<file path="config.mk">
export PLATFORM = ihp-sg13g2
export DESIGN_NAME = rcc_dom_rst_seq
export DESIGN_NICKNAME = d
export VERILOG_FILES = /design/src/rtl/rcc_pkg.sv /design/src/rtl/rcc_dom_rst_fsm.sv /design/src/rtl/rcc_dom_rst_seq.sv
export SDC_FILE = /design/constraint.sdc
export NUM_CORES = 1
export LEC_CHECK = 0
export ABC_AREA = 1
export BUFFER_PORTS_ARGS = -buffer_cell sg13g2_buf_2
export CAP_MARGIN = 5
export CORE_UTILIZATION = 50
export DETAILED_ROUTE_END_ITERATION = 10
export GPL_ROUTABILITY_DRIVEN = 0
export PLACE_DENSITY = 0.75
export SYNTH_ARGS = -nofsm -noshare
export SYNTH_HDL_FRONTEND = slang
export SYNTH_SLANG_ARGS = --single-unit
</file>
<file path="constraint.sdc">
create_clock -name clk -period 0.8 [get_ports clk]
set_input_delay 0.12 -clock clk [delete_from_list [all_inputs] [get_ports clk]]
set_output_delay 0.12 -clock clk [all_outputs]
set_load 0.005 [all_outputs]
</file>
<file path="src/rtl/rcc_pkg.sv">
// Shared types and defaults for the domain reset/clock sequencer.
package rcc_pkg;

  // Per-domain FSM state encoding
  typedef enum logic [2:0] {
    ST_OFF      = 3'd0,
    ST_RST_HOLD = 3'd1,
    ST_CLK_WAIT = 3'd2,
    ST_RUN      = 3'd3,
    ST_STOP     = 3'd4
  } dom_st_e;

  localparam int RST_DUR_DEF    = 10;
  localparam int CLK_ON_DLY_DEF = 8;

  // Per-domain request bundle (sliced out of the top-level vectors)
  typedef struct packed {
    logic pwr_ok;
    logic sw_rst;
    logic sleep;
    logic busy;
    logic wkup;
  } dom_req_t;

  // Per-domain response bundle
  typedef struct packed {
    logic rst_n;
    logic clk_en;
    logic stop_req;
    logic run;
  } dom_rsp_t;

  // Counter width wide enough for the longer of the two timed phases
  function automatic int cnt_w(input int a, input int b);
    return $clog2(((a > b) ? a : b) + 1);
  endfunction

endpackage

</file>
<file path="src/rtl/rcc_dom_rst_fsm.sv">
// One power domain: OFF -> RST_HOLD -> CLK_WAIT -> RUN <-> STOP sequencer.
module rcc_dom_rst_fsm
  import rcc_pkg::*;
#(
  parameter int RST_DUR    = RST_DUR_DEF,
  parameter int CLK_ON_DLY = CLK_ON_DLY_DEF
) (
  input  logic     clk,
  input  logic     rst_n,
  input  logic     arcg_on,
  input  dom_req_t req,
  output dom_rsp_t rsp
);

  localparam int CW = cnt_w(RST_DUR, CLK_ON_DLY);
  localparam logic [CW-1:0] HOLD_LAST = CW'(RST_DUR - 1);
  // Only meaningful when CLK_ON_DLY > 0; the zero case bypasses CLK_WAIT
  localparam logic [CW-1:0] WAIT_LAST = CW'(CLK_ON_DLY - 1);

  dom_st_e       st, st_nxt;
  logic [CW-1:0] cnt, cnt_nxt;
  dom_rsp_t      rsp_nxt;

  // State, counter and decoded outputs are all registered together
  always_ff @(posedge clk or negedge rst_n) begin
    if (!rst_n) begin
      st  <= ST_OFF;
      cnt <= '0;
      rsp <= '0;
    end else begin
      st  <= st_nxt;
      cnt <= cnt_nxt;
      rsp <= rsp_nxt;
    end
  end

  // Next state: power loss beats software reset beats normal flow
  always_comb begin
    st_nxt  = st;
    cnt_nxt = '0;
    if (!req.pwr_ok) begin
      st_nxt = ST_OFF;
    end else if (req.sw_rst) begin
      st_nxt = ST_RST_HOLD;
    end else begin
      case (st)
        ST_OFF:      st_nxt = ST_RST_HOLD;
        ST_RST_HOLD: begin
          if (cnt == HOLD_LAST) st_nxt = (CLK_ON_DLY > 0) ? ST_CLK_WAIT : ST_RUN;
          else                  cnt_nxt = cnt + CW'(1);
        end
        ST_CLK_WAIT: begin
          if (cnt == WAIT_LAST) st_nxt = ST_RUN;
          else                  cnt_nxt = cnt + CW'(1);
        end
        ST_RUN:      if (req.sleep && !req.busy) st_nxt = ST_STOP;
        ST_STOP:     if (req.wkup) st_nxt = ST_RUN;
        default:     st_nxt = ST_OFF;
      endcase
    end
  end

  // Output decode from the next state so outputs land with the state change
  always_comb begin
    rsp_nxt = '0;
    case (st_nxt)
      ST_RST_HOLD: rsp_nxt.clk_en = 1'b1;
      ST_CLK_WAIT: begin
        rsp_nxt.rst_n  = 1'b1;
        rsp_nxt.clk_en = ~arcg_on;
      end
      ST_RUN: begin
        rsp_nxt.rst_n  = 1'b1;
        rsp_nxt.clk_en = 1'b1;
        rsp_nxt.run    = 1'b1;
      end
      ST_STOP: begin
        rsp_nxt.rst_n    = 1'b1;
        rsp_nxt.stop_req = 1'b1;
      end
      default: rsp_nxt = '0;
    endcase
  end

endmodule

</file>
<file path="src/rtl/rcc_dom_rst_seq.sv">
// Top level: one independent sequencer per power domain.
module rcc_dom_rst_seq
  import rcc_pkg::*;
#(
  parameter int NDOM       = 3,
  parameter int RST_DUR    = RST_DUR_DEF,
  parameter int CLK_ON_DLY = CLK_ON_DLY_DEF
) (
  input  logic            clk,
  input  logic            rst_n,
  input  logic            arcg_on,
  input  logic [NDOM-1:0] dom_pwr_ok,
  input  logic [NDOM-1:0] dom_sw_rst,
  input  logic [NDOM-1:0] dom_sleep,
  input  logic [NDOM-1:0] dom_busy,
  input  logic [NDOM-1:0] dom_wkup,
  output logic [NDOM-1:0] dom_rst_n,
  output logic [NDOM-1:0] dom_clk_en,
  output logic [NDOM-1:0] dom_stop_req,
  output logic [NDOM-1:0] dom_run
);

  for (genvar d = 0; d < NDOM; d++) begin : g_dom
    dom_req_t req;
    dom_rsp_t rsp;

    assign req = '{pwr_ok: dom_pwr_ok[d], sw_rst: dom_sw_rst[d], sleep: dom_sleep[d],
                   busy: dom_busy[d], wkup: dom_wkup[d]};

    rcc_dom_rst_fsm #(
      .RST_DUR    (RST_DUR),
      .CLK_ON_DLY (CLK_ON_DLY)
    ) u_fsm (
      .clk     (clk),
      .rst_n   (rst_n),
      .arcg_on (arcg_on),
      .req     (req),
      .rsp     (rsp)
    );

    assign dom_rst_n[d]    = rsp.rst_n;
    assign dom_clk_en[d]   = rsp.clk_en;
    assign dom_stop_req[d] = rsp.stop_req;
    assign dom_run[d]      = rsp.run;
  end

endmodule
</file>
# Yosys cells after proc, flatten, opt, wreduce, memory -nomap -nowiden
# Index checks and enable logic that the tools add are counted.
# W data, S select, Z words.
[word_totals] rom_bits=0 ram_bits=0 regBits=33 memories=0 elab_cells=115 in_bits=18 latchBits=0
[op_classes] bitwise=1 addsub=3 n_mux=48 n_lt_le_gt_ge=0 n_mul=0 n_reduce_logical=15 shift=0 n_eq_ne=30 div_mod_pow=0
[op_table] cell="$mux W3" n=18
[op_table] cell="$mux W4" n=12
[op_table] cell="$pmux W3 S5" n=3
[op_table] cell="$eq A3 B2 Y1 const B" n=12
[op_table] cell="$pmux W4 S2" n=3
[op_table] cell="$eq A3 B1 Y1 const B" n=6
[op_table] cell="$eq A3 B3 Y1 const B" n=6
[op_table] cell="$add A4 B1 Y4 const B" n=3
[op_table] cell="$eq A4 B3 Y1 const B" n=3
[op_table] cell="$eq A4 B4 Y1 const B" n=3
[op_table] cell="$logic_not A3 Y1" n=3
[op_table] cell="$mux W1" n=9
[op_table] cell="$reduce_or A3 Y1" n=3
[op_table] cell="$pmux W1 S2" n=3
[op_table] cell="$reduce_or A2 Y1" n=3
[op_table] cell="$logic_and A1 B1 Y1" n=3
[op_table] cell="$logic_not A1 Y1" n=3
[op_table] cell="$not A1 Y1" n=1

# Depth between registers and ports, before layout
# Gate-level depths: netlist of run 1.
[logic_depth] depth_word=9 depth_mapped=9 depth_no_buf=9

# Hierarchy
# Synthesis of run 1 repeated with hierarchy kept, for this count alone.
[hier_totals] hier_cells=210 area_unflattened_um2=2972.0
[modules_own_cells] module="rcc_dom_rst_fsm" cells_per_inst=70 seq_area_each_um2=489.9 area_per_inst_um2=990.7 n_inst=3

# Worst setup path after synthesis of run 1
# No wires, ideal clock.
[synth_timing] path_kind="reg2reg" startpoint="register g_dom[0].u_fsm.st[0]" endpoint="register g_dom[0].u_fsm.rsp[0] (netlist name)" period_less_slack_ns=0.809 stages_incl_launch_ff=7 arrival_time_ns=0.687 slack_ns=-0.009 required_time_ns=0.678 path_cell_list="dfrbpq_1 -> inv_4 -> nor3_2 -> nor2b_2 -> nor2_1 -> nand2_2 -> nor2b_2"
[synth_lines] item="start, declared" line="rcc_dom_rst_fsm.sv:20" rtl="dom_st_e st, st_nxt;"
[synth_lines] item="start signal, assigned" line="rcc_dom_rst_fsm.sv:31" rtl="st <= st_nxt;"

# Final worst setup path of run 1
[layout_timing] startpoint="register g_dom[0].u_fsm.st[0]" endpoint="register g_dom[0].u_fsm.cnt[1]"
[layout_via] elab_chain_cells=4 word_cells_on_any_way=5 cone_classes="eq/ne (2); mux (3)"
[layout_rtl] item="$eq A3 B2 Y1 / $eq A3 B1 Y1 (equally long branches)" line="rcc_dom_rst_fsm.sv:46" rtl="case (st)"
[layout_rtl] item="$pmux W4 S2 (*)" line="rcc_dom_rst_fsm.sv:46"
[layout_rtl] item="$mux W4 (*)" line="rcc_dom_rst_fsm.sv:43" rtl="end else if (req.sw_rst) begin"
[layout_rtl] item="$mux W4 (*)" line="rcc_dom_rst_fsm.sv:41" rtl="if (!req.pwr_ok) begin"
[layout_rtl] item="net g_dom[0].u_fsm.cnt_nxt[1]" line="rcc_dom_rst_fsm.sv:21" rtl="logic [CW-1:0] cnt, cnt_nxt;"
[layout_rtl] item="end signal, assigned" line="rcc_dom_rst_fsm.sv:32" rtl="cnt <= cnt_nxt;"
[layout_rtl] item="end, declared" line="rcc_dom_rst_fsm.sv:21"
# Mark *: on every way through the listed nets, which the timed path passes. The rest lies on a longest branch.

==> reports/qor.csv, run 1 <==
metric,value,unit
Worst Hold Class,in2reg,
worst slew pin tran,0.204,ns
number of max-slew violations in the final report,0,
Synth Flop Type,dfrbpq_1,
endpoint of the worst register-to-register path,g_dom[0].u_fsm.cnt[1]$_DFF_PN0_,
Starting Density,51.7,%
crit path DAT,0.96,ns
Ys Warns,1,
Ant. Diodes,0,
max-cap check violation count,0,
Worst EP required,0.89,ns
Die Span Y,112,µm
Relative slew margins,91.9,%
dpl ws,-0.0737,ns
Synth Area per Inst,14.3,µm²
root buf cell,buf_4,
Final Power,3150,µW
top-area cell type share of the netlist area,48.9,%
Synth area leader,dfrbpq_1,
Pleak,0.144,µW
synth cell count leaders,"nand2_1, inv_1, dfrbpq_1",
cts bufs inserted,9,
cts hold-fix bufs,0,
Post-Syn Area,3000,µm²
worst skew pair latency,0.22,ns
Rows,20,
max-fanout violation count,0,
crit end category,flop,
htree depth,3,
"Seq/Total Area, Yosys",48.9,%
CP startpoint kind,flop,
via count,1492,
CTS sink cnt,30,
Final Skew,0.00817,ns
R2R Path Start,g_dom[0].u_fsm.st[0]$_DFF_PN0_,
clock-pin slew on the worst setup and hold paths,0.04,ns
final worst path period share,109,%
Core Box Area,5810,µm²
1st-iter DRT viols,64,
Layout Utilization,67.3,%
first-pass GRT wire length,8.45,mm
crit path kind,reg2reg,
Syn-to-layout area delta,30.2,%
Yosys reg bits,30,
Max IR drop VDD,6960,µV
RSZ-0062 raised after global routing,true,
DRT Pass-1 Iters,4,
antenna-violating nets left,0,
GR Overflow Total,0,
minimum clock period,0.871,ns
GR Util All Layers,6.14,%
violated checks,setup timing,
Reg2Reg Depth,5,
Final Hold Viols,0,
# Taps,0,
maximum buffer depth of the clock tree,2,
share of post-route cells with drive strength above 1,46.4,%
Setup crit start,g_dom[0].u_fsm.st[0]$_DFF_PN0_,
initial antenna violation count,0,
CTS tree,built,
"Net Count, Synth",228,
HPWL after detailed placement,4.01,mm
FMAX,1150,MHz
chip width,112,µm
port bufs,29,
Final setup viols,11,
WHS,0.0565,ns
number of global-route vias before repair,1531,
CP Max Fanout,5,
# IOs,30,
PwrDens,806,nW/µm²
Die Area,12700,µm²
most numerous cell in the Yosys netlist,nand2_1,
Area contributors post-synth,"dfrbpq_1, nand2_1, nand2_2, inv_1, nor2_1",
setup ws final,-0.0713,ns
post-synthesis cell type count,21,
run status,"finished, violations left",
Gate Count Post-Synth,210,
# nets final,306,
flop2flop setup slack,-0.07,ns
drt total wl,5.32,mm
Setup crit end,g_dom[0].u_fsm.cnt[1]$_DFF_PN0_,
drt wl/cell,18.2,µm
Via density,5.09,
largest net degree at the start of global routing,9,
DRC Markers,0,
-- how the worst min path moves through the flow --
stage / start / end / slack (ns) / cells past startpoint
final: dom_pwr_ok[0] / g_dom[0].u_fsm.st[0]$_DFF_PN0_ / 0.06 / 3
after global routing: dom_pwr_ok[2] / g_dom[2].u_fsm.st[0]$_DFF_PN0_ / 0.04 / 3
after CTS: dom_pwr_ok[0] / g_dom[0].u_fsm.st[0]$_DFF_PN0_ / 0.05 / 3
after detailed placement: dom_pwr_ok[0] / g_dom[0].u_fsm.st[0]$_DFF_PN0_ / 0.28 / 3
after global placement: dom_pwr_ok[0] / g_dom[0].u_fsm.st[0]$_DFF_PN0_ / 0.29 / 3
after floorplan: dom_pwr_ok[0] / g_dom[0].u_fsm.st[0]$_DFF_PN0_ / 0.20 / 2
-- metal layers --
layer / part of all wire (%) / wire length, µm / GRT usage (%) / vias up
Metal5: 0 / 0 / 0 / -
Metal1: - / - / - / 832
Metal2: 57 / 3040 / 16.0 / 643
Metal3: 41 / 2190 / 9.42 / 17
Metal4: 1.7 / 91 / 0 / 0
-- critical path: stages, from the launching register on --
cell and delay, ns:
dfrbpq_2 0.22, inv_4 0.03, nor3_2 0.12, nor2b_2 0.17
o21ai_1 0.11, nor3_2 0.08
-- registers in the layout, indices dropped and copies added, names as in the netlist --
register / cells
g_dom.u_fsm.rsp: 12
g_dom.u_fsm.st: 6
g_dom.u_fsm.cnt: 12
-- per-stage QoR --
step                area [µm²]  std cells  setup TNS, ns
global route              3910        293          -1.57
detailed placement        3500        270         -0.411
floorplan                 3000        210              0
global placement          3500        270         -0.241
CTS                       3780        289         -0.171
finish                    3910        293         -0.317
-- kinds of logic (layout without fill, tap and decap cells) --
logic type	after synthesis	count (layout)	synth area share, %
and+or+nand+nor	127	127	39.0
DFF	30	30	48.9
AOI/OAI and AO/OA	13	13	4.17
buffers and inverters	40	123	7.92
-- layout make-up --
class / count / area (µm²)
fillers: 283 / 1900
flip-flops and latches: 30 / 1500
multi-input cells: 140 / 1430
repair buffers: 70 / 575
inverters: 37 / 229
clock buffers: 14 / 167
clock inverters: 2 / 10.9
-- cell usage in the layout, fill, tap and decap left out --
| master | Yosys | layout |
|---|---|---|
| nand2_1 | 33 | 21 |
| nor2b_2 | 4 | 6 |
| dfrbpq_2 | 0 | 16 |
| inv_4 | 1 | 2 |
| a21oi_2 | 0 | 6 |
| nor2_2 | 10 | 18 |
| dfrbpq_1 | 30 | 14 |
| buf_2 | 0 | 33 |
| nor3_2 | 5 | 8 |
| a21o_1 | 2 | 2 |
| a21oi_1 | 9 | 3 |
| buf_1 | 3 | 41 |
| or2_1 | 2 | 2 |
| nand2b_1 | 5 | 5 |
| nor2_1 | 23 | 15 |
| nand3b_1 | 4 | 4 |
| buf_4 | 0 | 10 |
| nor2b_1 | 5 | 3 |
| o21ai_1 | 2 | 2 |
| inv_1 | 31 | 28 |
| nand2_2 | 16 | 28 |
| nand4_1 | 4 | 4 |
| inv_2 | 5 | 9 |
| nand3_1 | 11 | 11 |
| nor3_1 | 5 | 2 |
-- repair_timing --
item                       in CTS  in global routing
pin swaps                      13                 20
setup buffers                   3                  6
resized for setup              26                 28
setup endpoints to repair      19                 24
-- power by group --
group / switching [µW] / internal (µW) / total (µW)
logic: 112 / 93.8 / 206
registers: 16.0 / 2060 / 2070
clock network: 384 / 488 / 872
Note: power is estimated with default switching activity, not from simulation.
==> run 2, diff against run 1 <==
CORE_MARGIN = 22   (was not set)
==> reports/qor.csv, run 2 (same netlist as run 1, synthesis figures left out) <==
metric,value,unit,change
run status,"finished, violations left",,
violated checks,setup timing,,
worst skew pair latency,0.22,ns,about the same
clock-pin slew on the worst setup and hold paths,0.04,ns,about the same
Final Power,3140,µW,-0.41%
endpoint of the worst register-to-register path,g_dom[0].u_fsm.rsp[0]$_DFF_PN0_,,
P_int,2640,µW,about the same
HP Start,dom_pwr_ok[0],,
Worst Hold Depth,3,,unchanged
Final setup viols,6,,-5
# nets final,298,,-2.6%
setup ws final,-0.0201,ns,+0.0512 ns
WHS,0.0762,ns,+0.0198 ns
drt total wl,5.26,mm,-1.2%
CP startpoint kind,flop,,
CTS tree,built,,
Final Skew,0.00736,ns,-0.000808 ns
"commonest non-fill, non-tap cell in the layout",buf_2,,
via count,1417,,-5.0%
Die Span Y,121,µm,+8.0%
sequential power share,66.1,%,+0.3 points
worst slew pin tran,0.231,ns,+0.0278 ns
chip width,121,µm,+8.0%
first-pass GRT wire length,8.06,mm,-4.5%
largest net degree at the start of global routing,9,,unchanged
Logic pwr share,6.5,%,about the same
share of post-route cells with drive strength above 1,48.4,%,+2.0 points
RSZ-0062 raised after global routing,true,,
Sw Pwr,499,µW,-2.5%
Core Box Area,5840,µm²,+0.63%
clock group share of total power,27.4,%,-0.3 points
max-cap check violation count,0,,unchanged
PwrDens,816,nW/µm²,+1.3%
Relative slew margins,90.8,%,-1.1 points
Rows,20,,unchanged
final worst path period share,103,%,-6.4 points
Pleak,0.146,µW,+1.7%
R2R Path Start,g_dom[0].u_fsm.st[0]$_DFF_PN0_,,
cts bufs inserted,9,,unchanged
crit end category,flop,,
minimum clock period,0.820,ns,-0.0512 ns
cts hold-fix bufs,0,,unchanged
DRT Pass-1 Iters,4,,unchanged
Max IR drop VDD,8390,µV,+20%
drt wl/cell,18.5,µm,+1.6%
FMAX,1220,MHz,+6.2%
Hold EP,g_dom[0].u_fsm.st[0]$_DFF_PN0_,,
maximum buffer depth of the clock tree,2,,unchanged
Net Sw Frac,15.9,%,-0.33 points
CTS sink cnt,30,,unchanged
GR Util All Layers,5.09,%,-1.0 points
# IOs,30,,unchanged
Metal2 wire length,3.03,mm,-0.33%
Ant. Diodes,0,,unchanged
CP Max Fanout,4,,-1
Highest Signal Layer,Metal4,,
number of global-route vias before repair,1449,,-5.4%
placed cells,261,,-3.3%
htree depth,3,,unchanged
Via density,4.97,,-2.4%
root buf cell,buf_4,,
Worst Hold Class,in2reg,,
Reg2Reg Depth,6,,+1
DRC Markers,0,,unchanged
WL Metal3,2.19,mm,unchanged
Die Area,14800,µm²,+17%
HPWL after detailed placement,3.97,mm,-1.0%
GR Overflow Total,0,,unchanged
"commonest cells after routing, fill and taps aside","buf_2, nand2_2, buf_1",,
# Taps,0,,unchanged
1st-iter DRT viols,38,,-41%
Starting Density,51.4,%,-0.32 points
largest registers,"g_dom.u_fsm.cnt x12, g_dom.u_fsm.rsp x12, g_dom.u_fsm.st x6",,
port bufs,29,,unchanged
number of max-slew violations in the final report,0,,unchanged
fin cells,285,,-2.7%
antenna-violating nets left,0,,unchanged
crit path DAT,0.91,ns,-0.05 ns
WL Metal4,39,µm,-57%
max-fanout violation count,0,,unchanged
initial antenna violation count,0,,unchanged
Worst EP required,0.89,ns,about the same
Syn-to-layout area delta,28.0,%,
crit path kind,reg2reg,,
flop2flop setup slack,-0.02,ns,+0.05 ns
Final Hold Viols,0,,unchanged
[run 2: cell count changes in the layout (fill, tap and decap cells not counted), sizes merged]
cell / previous run / this run
buf: 84 / 76
[run 2: metrics by stage]
stage               setup TNS, ns  util, %  setup WS [ns]  cell area (µm²)
floorplan                       0        -         0.0192             3000
global placement           -0.220     58.8        -0.0420             3430
detailed placement         -0.270     58.8        -0.0511             3430
CTS                       -0.0176     62.7        -0.0116             3660
global route                -1.06     65.8        -0.0799             3840
finish                    -0.0596     65.8        -0.0201             3840
[run 2: final cells by class]
cell class	instances	area (µm²)
clock buffer	14	167
clock inverter	2	10.9
fill	309	2000
inverter	37	232
multi-input combinational	140	1430
sequential	30	1500
timing repair buffer	62	513
[run 2: what timing repair did]
| item | in CTS | in global routing |
|---|---|---|
| gates cloned | 0 | 0 |
| endpoints found under the setup margin | 17 | 21 |
| gates resized for setup | 16 | 40 |
| setup buffers | 2 | 7 |
| pin swaps | 3 | 35 |
| hold endpoints to repair | 0 | 0 |
[run 2: worst max path at each step]
stage               slack, ns                         endpoint                       startpoint
floorplan                0.02  g_dom[0].u_fsm.rsp[0]$_DFF_PN0_  g_dom[0].u_fsm.rsp[1]$_DFF_PN0_
global placement        -0.04  g_dom[2].u_fsm.rsp[0]$_DFF_PN0_  g_dom[2].u_fsm.rsp[1]$_DFF_PN0_
detailed placement      -0.05  g_dom[0].u_fsm.rsp[3]$_DFF_PN0_   g_dom[0].u_fsm.st[1]$_DFF_PN0_
CTS                     -0.01  g_dom[0].u_fsm.rsp[0]$_DFF_PN0_   g_dom[0].u_fsm.st[0]$_DFF_PN0_
global route            -0.08  g_dom[0].u_fsm.rsp[0]$_DFF_PN0_   g_dom[0].u_fsm.st[0]$_DFF_PN0_
finish                  -0.02  g_dom[0].u_fsm.rsp[0]$_DFF_PN0_   g_dom[0].u_fsm.st[0]$_DFF_PN0_
[run 2: power groups by stage]
stage / logic (µW) / registers, µW / clock network (µW)
final: 202 / 2070 / 861
after global routing: 226 / 2070 / 939
after CTS: 182 / 2070 / 884
after detailed placement: 177 / 2090 / 0
after global placement: 175 / 2090 / 0
after floorplan: 81.6 / 2090 / 0
[run 2: routing by layer]
metal	track usage, %	up-vias
Metal5	0	-
Metal4	0	0
Metal3	7.92	13
Metal2	13.1	589
Metal1	-	815
[run 2: critical path, stage by stage, from the launching register on]
cell	delay [ns]
dfrbpq_2	0.22
inv_4	0.03
nor3_2	0.09
nor2b_2	0.16
nor2_1	0.06
nand2_2	0.05
nor2b_2	0.10
==> run 3, diff against run 2 <==
BUFFER_PORTS_ARGS = -buffer_cell sg13g2_buf_4   (was -buffer_cell sg13g2_buf_2)
==> reports/qor.csv, run 3 (same netlist as run 1, synthesis figures left out) <==
metric,value,unit,change
cts bufs inserted,9,,unchanged
Worst EP required,0.89,ns,about the same
crit end category,flop,,
RSZ-0062 raised after global routing,true,,
PwrDens,770,nW/µm²,-5.7%
root buf cell,buf_4,,
number of global-route vias before repair,1515,,+4.6%
port bufs,29,,unchanged
max-fanout violation count,0,,unchanged
Worst Hold Class,in2reg,,
htree depth,3,,unchanged
"Design Area, Final",4130,µm²,+7.4%
crit path DAT,0.94,ns,+0.03 ns
Syn-to-layout area delta,37.5,%,
final worst path period share,106,%,+3.6 points
worst skew pair latency,0.22,ns,about the same
Starting Density,51.4,%,unchanged
Sw Pwr,510,µW,+2.4%
Worst path top cell family by delay,simple AND/OR/NAND/NOR gates,,
largest net degree at the start of global routing,9,,unchanged
# Taps,0,,unchanged
Die Span Y,121,µm,unchanged
setup ws final,-0.0493,ns,-0.0292 ns
GR Util All Layers,5.40,%,+0.31 points
minimum clock period,0.849,ns,+0.0292 ns
most numerous cell on the critical path,nand2_2,,
dpl cell area,3650,µm²,+6.2%
via count,1475,,+4.1%
"commonest cells after routing, fill and taps aside","buf_1, buf_4, nand2_2",,
Core Box Area,5840,µm²,unchanged
sequential power share,65.4,%,-0.7 points
crit-path cells,inv_2 -> nand3_1 -> nor2b_1 -> nor2_2 -> nand2_2 -> nand2_2 -> a21oi_2,,
CTS sink cnt,30,,unchanged
WHS,0.0628,ns,-0.0134 ns
HPWL after detailed placement,4.07,mm,+2.4%
# IOs,30,,unchanged
run status,"finished, violations left",,
antenna-violating nets left,0,,unchanged
CP Max Fanout,6,,+2
highest cell delay on the worst timing path,0.23,ns,about the same
1st-iter DRT viols,54,,+42%
clock-pin slew on the worst setup and hold paths,0.04,ns,about the same
DRC Markers,0,,unchanged
Final setup viols,13,,+7
Worst Path Buf+Inv,1,,unchanged
maximum buffer depth of the clock tree,2,,unchanged
DRT Pass-1 Iters,4,,unchanged
first-pass GRT wire length,8.61,mm,+6.8%
initial antenna violation count,0,,unchanged
Ant. Diodes,0,,unchanged
P_int,2670,µW,+1.0%
"Slowest-stage cell, CP",dfrbpq_2,,
Via density,5.02,,+0.91%
crit path kind,reg2reg,,
Final Hold Viols,0,,unchanged
share of post-route cells with drive strength above 1,51.0,%,+2.6 points
Net Sw Frac,16.1,%,+0.17 points
"commonest non-fill, non-tap cell in the layout",buf_1,,
Relative slew margins,91.6,%,+0.83 points
number of max-slew violations in the final report,0,,unchanged
CTS tree,built,,
largest registers,"g_dom.u_fsm.cnt x12, g_dom.u_fsm.rsp x12, g_dom.u_fsm.st x6",,
FMAX,1180,MHz,-3.4%
worst slew pin tran,0.211,ns,-0.0208 ns
violated checks,setup timing,,
Die Area,14800,µm²,unchanged
drt wl/cell,18.4,µm,-0.15%
Logic pwr share,7.4,%,+0.9 points
chip width,121,µm,unchanged
Max IR drop VDD,5580,µV,-33%
clock group share of total power,27.2,%,-0.2 points
# nets final,307,,+3.0%
drt total wl,5.42,mm,+3.0%
Rows,20,,unchanged
Pleak,0.136,µW,-6.8%
GR Overflow Total,0,,unchanged
Final Skew,0.00426,ns,-0.00311 ns
max-cap check violation count,0,,unchanged
CP startpoint kind,flop,,
[run 3: path summary, 6_finish.rpt]
kind                                                 start                         endpoint  slack [ns]  cells past startpoint
setup / recovery           g_dom[2].u_fsm.rsp[1]$_DFF_PN0_  g_dom[2].u_fsm.rsp[0]$_DFF_PN0_       -0.05                      7
hold / removal                               dom_pwr_ok[0]   g_dom[0].u_fsm.st[0]$_DFF_PN0_        0.06                      3
setup reg to reg           g_dom[2].u_fsm.rsp[1]$_DFF_PN0_  g_dom[2].u_fsm.rsp[0]$_DFF_PN0_       -0.05                      7
hold reg to reg            g_dom[1].u_fsm.cnt[3]$_DFF_PN0_  g_dom[1].u_fsm.cnt[3]$_DFF_PN0_        0.33                      2
max in group asynchronous                            rst_n  g_dom[1].u_fsm.rsp[1]$_DFF_PN0_        0.41                      2
min in group asynchronous                            rst_n   g_dom[1].u_fsm.st[1]$_DFF_PN0_        0.11                      1
[run 3: final cells by class]
cell class                      instances  area, µm²
Clock buffer                           14        167
Sequential cell                        30       1500
Timing Repair Buffer                   71        751
Clock inverter                          2       10.9
Inverter                               37        230
Fill cell                             279       1710
Multi-Input combinational cell        140       1470
[run 3: per-stage QoR]
stage | power, µW | utilization (%) | worst slack [ns] | TNS [ns] | instances
final | 3180 | 70.7 | -0.0493 | -0.256 | 294
after global placement | 2290 | 62.4 | -0.0674 | -0.223 | 269
after detailed placement | 2290 | 62.4 | -0.0598 | -0.280 | 269
after floorplan | 2170 | - | 0.0192 | 0 | 210
after global routing | 3280 | 70.7 | -0.102 | -1.33 | 294
after CTS | 3170 | 66.9 | -0.00487 | -0.00892 | 289
[run 3: per-layer routing]
metal | part of all wire, % | vias up | track usage [%] | wire [µm]
Metal4 | 0.96 | 0 | 0 | 52
Metal3 | 42 | 11 | 8.42 | 2300
Metal5 | 0 | - | 0 | 0
Metal1 | - | 837 | - | -
Metal2 | 57 | 627 | 13.9 | 3070
[run 3: power by group through the flow]
| stage | clock, µW | combinational, µW | sequential [µW] |
|---|---|---|---|
| 2_1_floorplan | 0 | 81.6 | 2090 |
| 3_3_place_gp | 0 | 203 | 2090 |
| 3_5_place_dp | 0 | 205 | 2090 |
| 4_1_cts | 881 | 211 | 2070 |
| 5_1_grt | 940 | 259 | 2080 |
| 6_report | 865 | 235 | 2080 |
[run 3: tightest hold or removal path, delay by kind of cell]
family	cells	cell delay (ns)
and+or+nand+nor	1	0.04
buffers and inverters	2	0.08
[run 3: timing repair]
action                                 4_1_cts  5_1_grt
setup endpoints to repair                   22       26
hold buffers                                 0        0
gates resized for setup                     22       46
pin swaps                                    5       36
setup buffers                                4        8
endpoints found under the hold margin        0        0
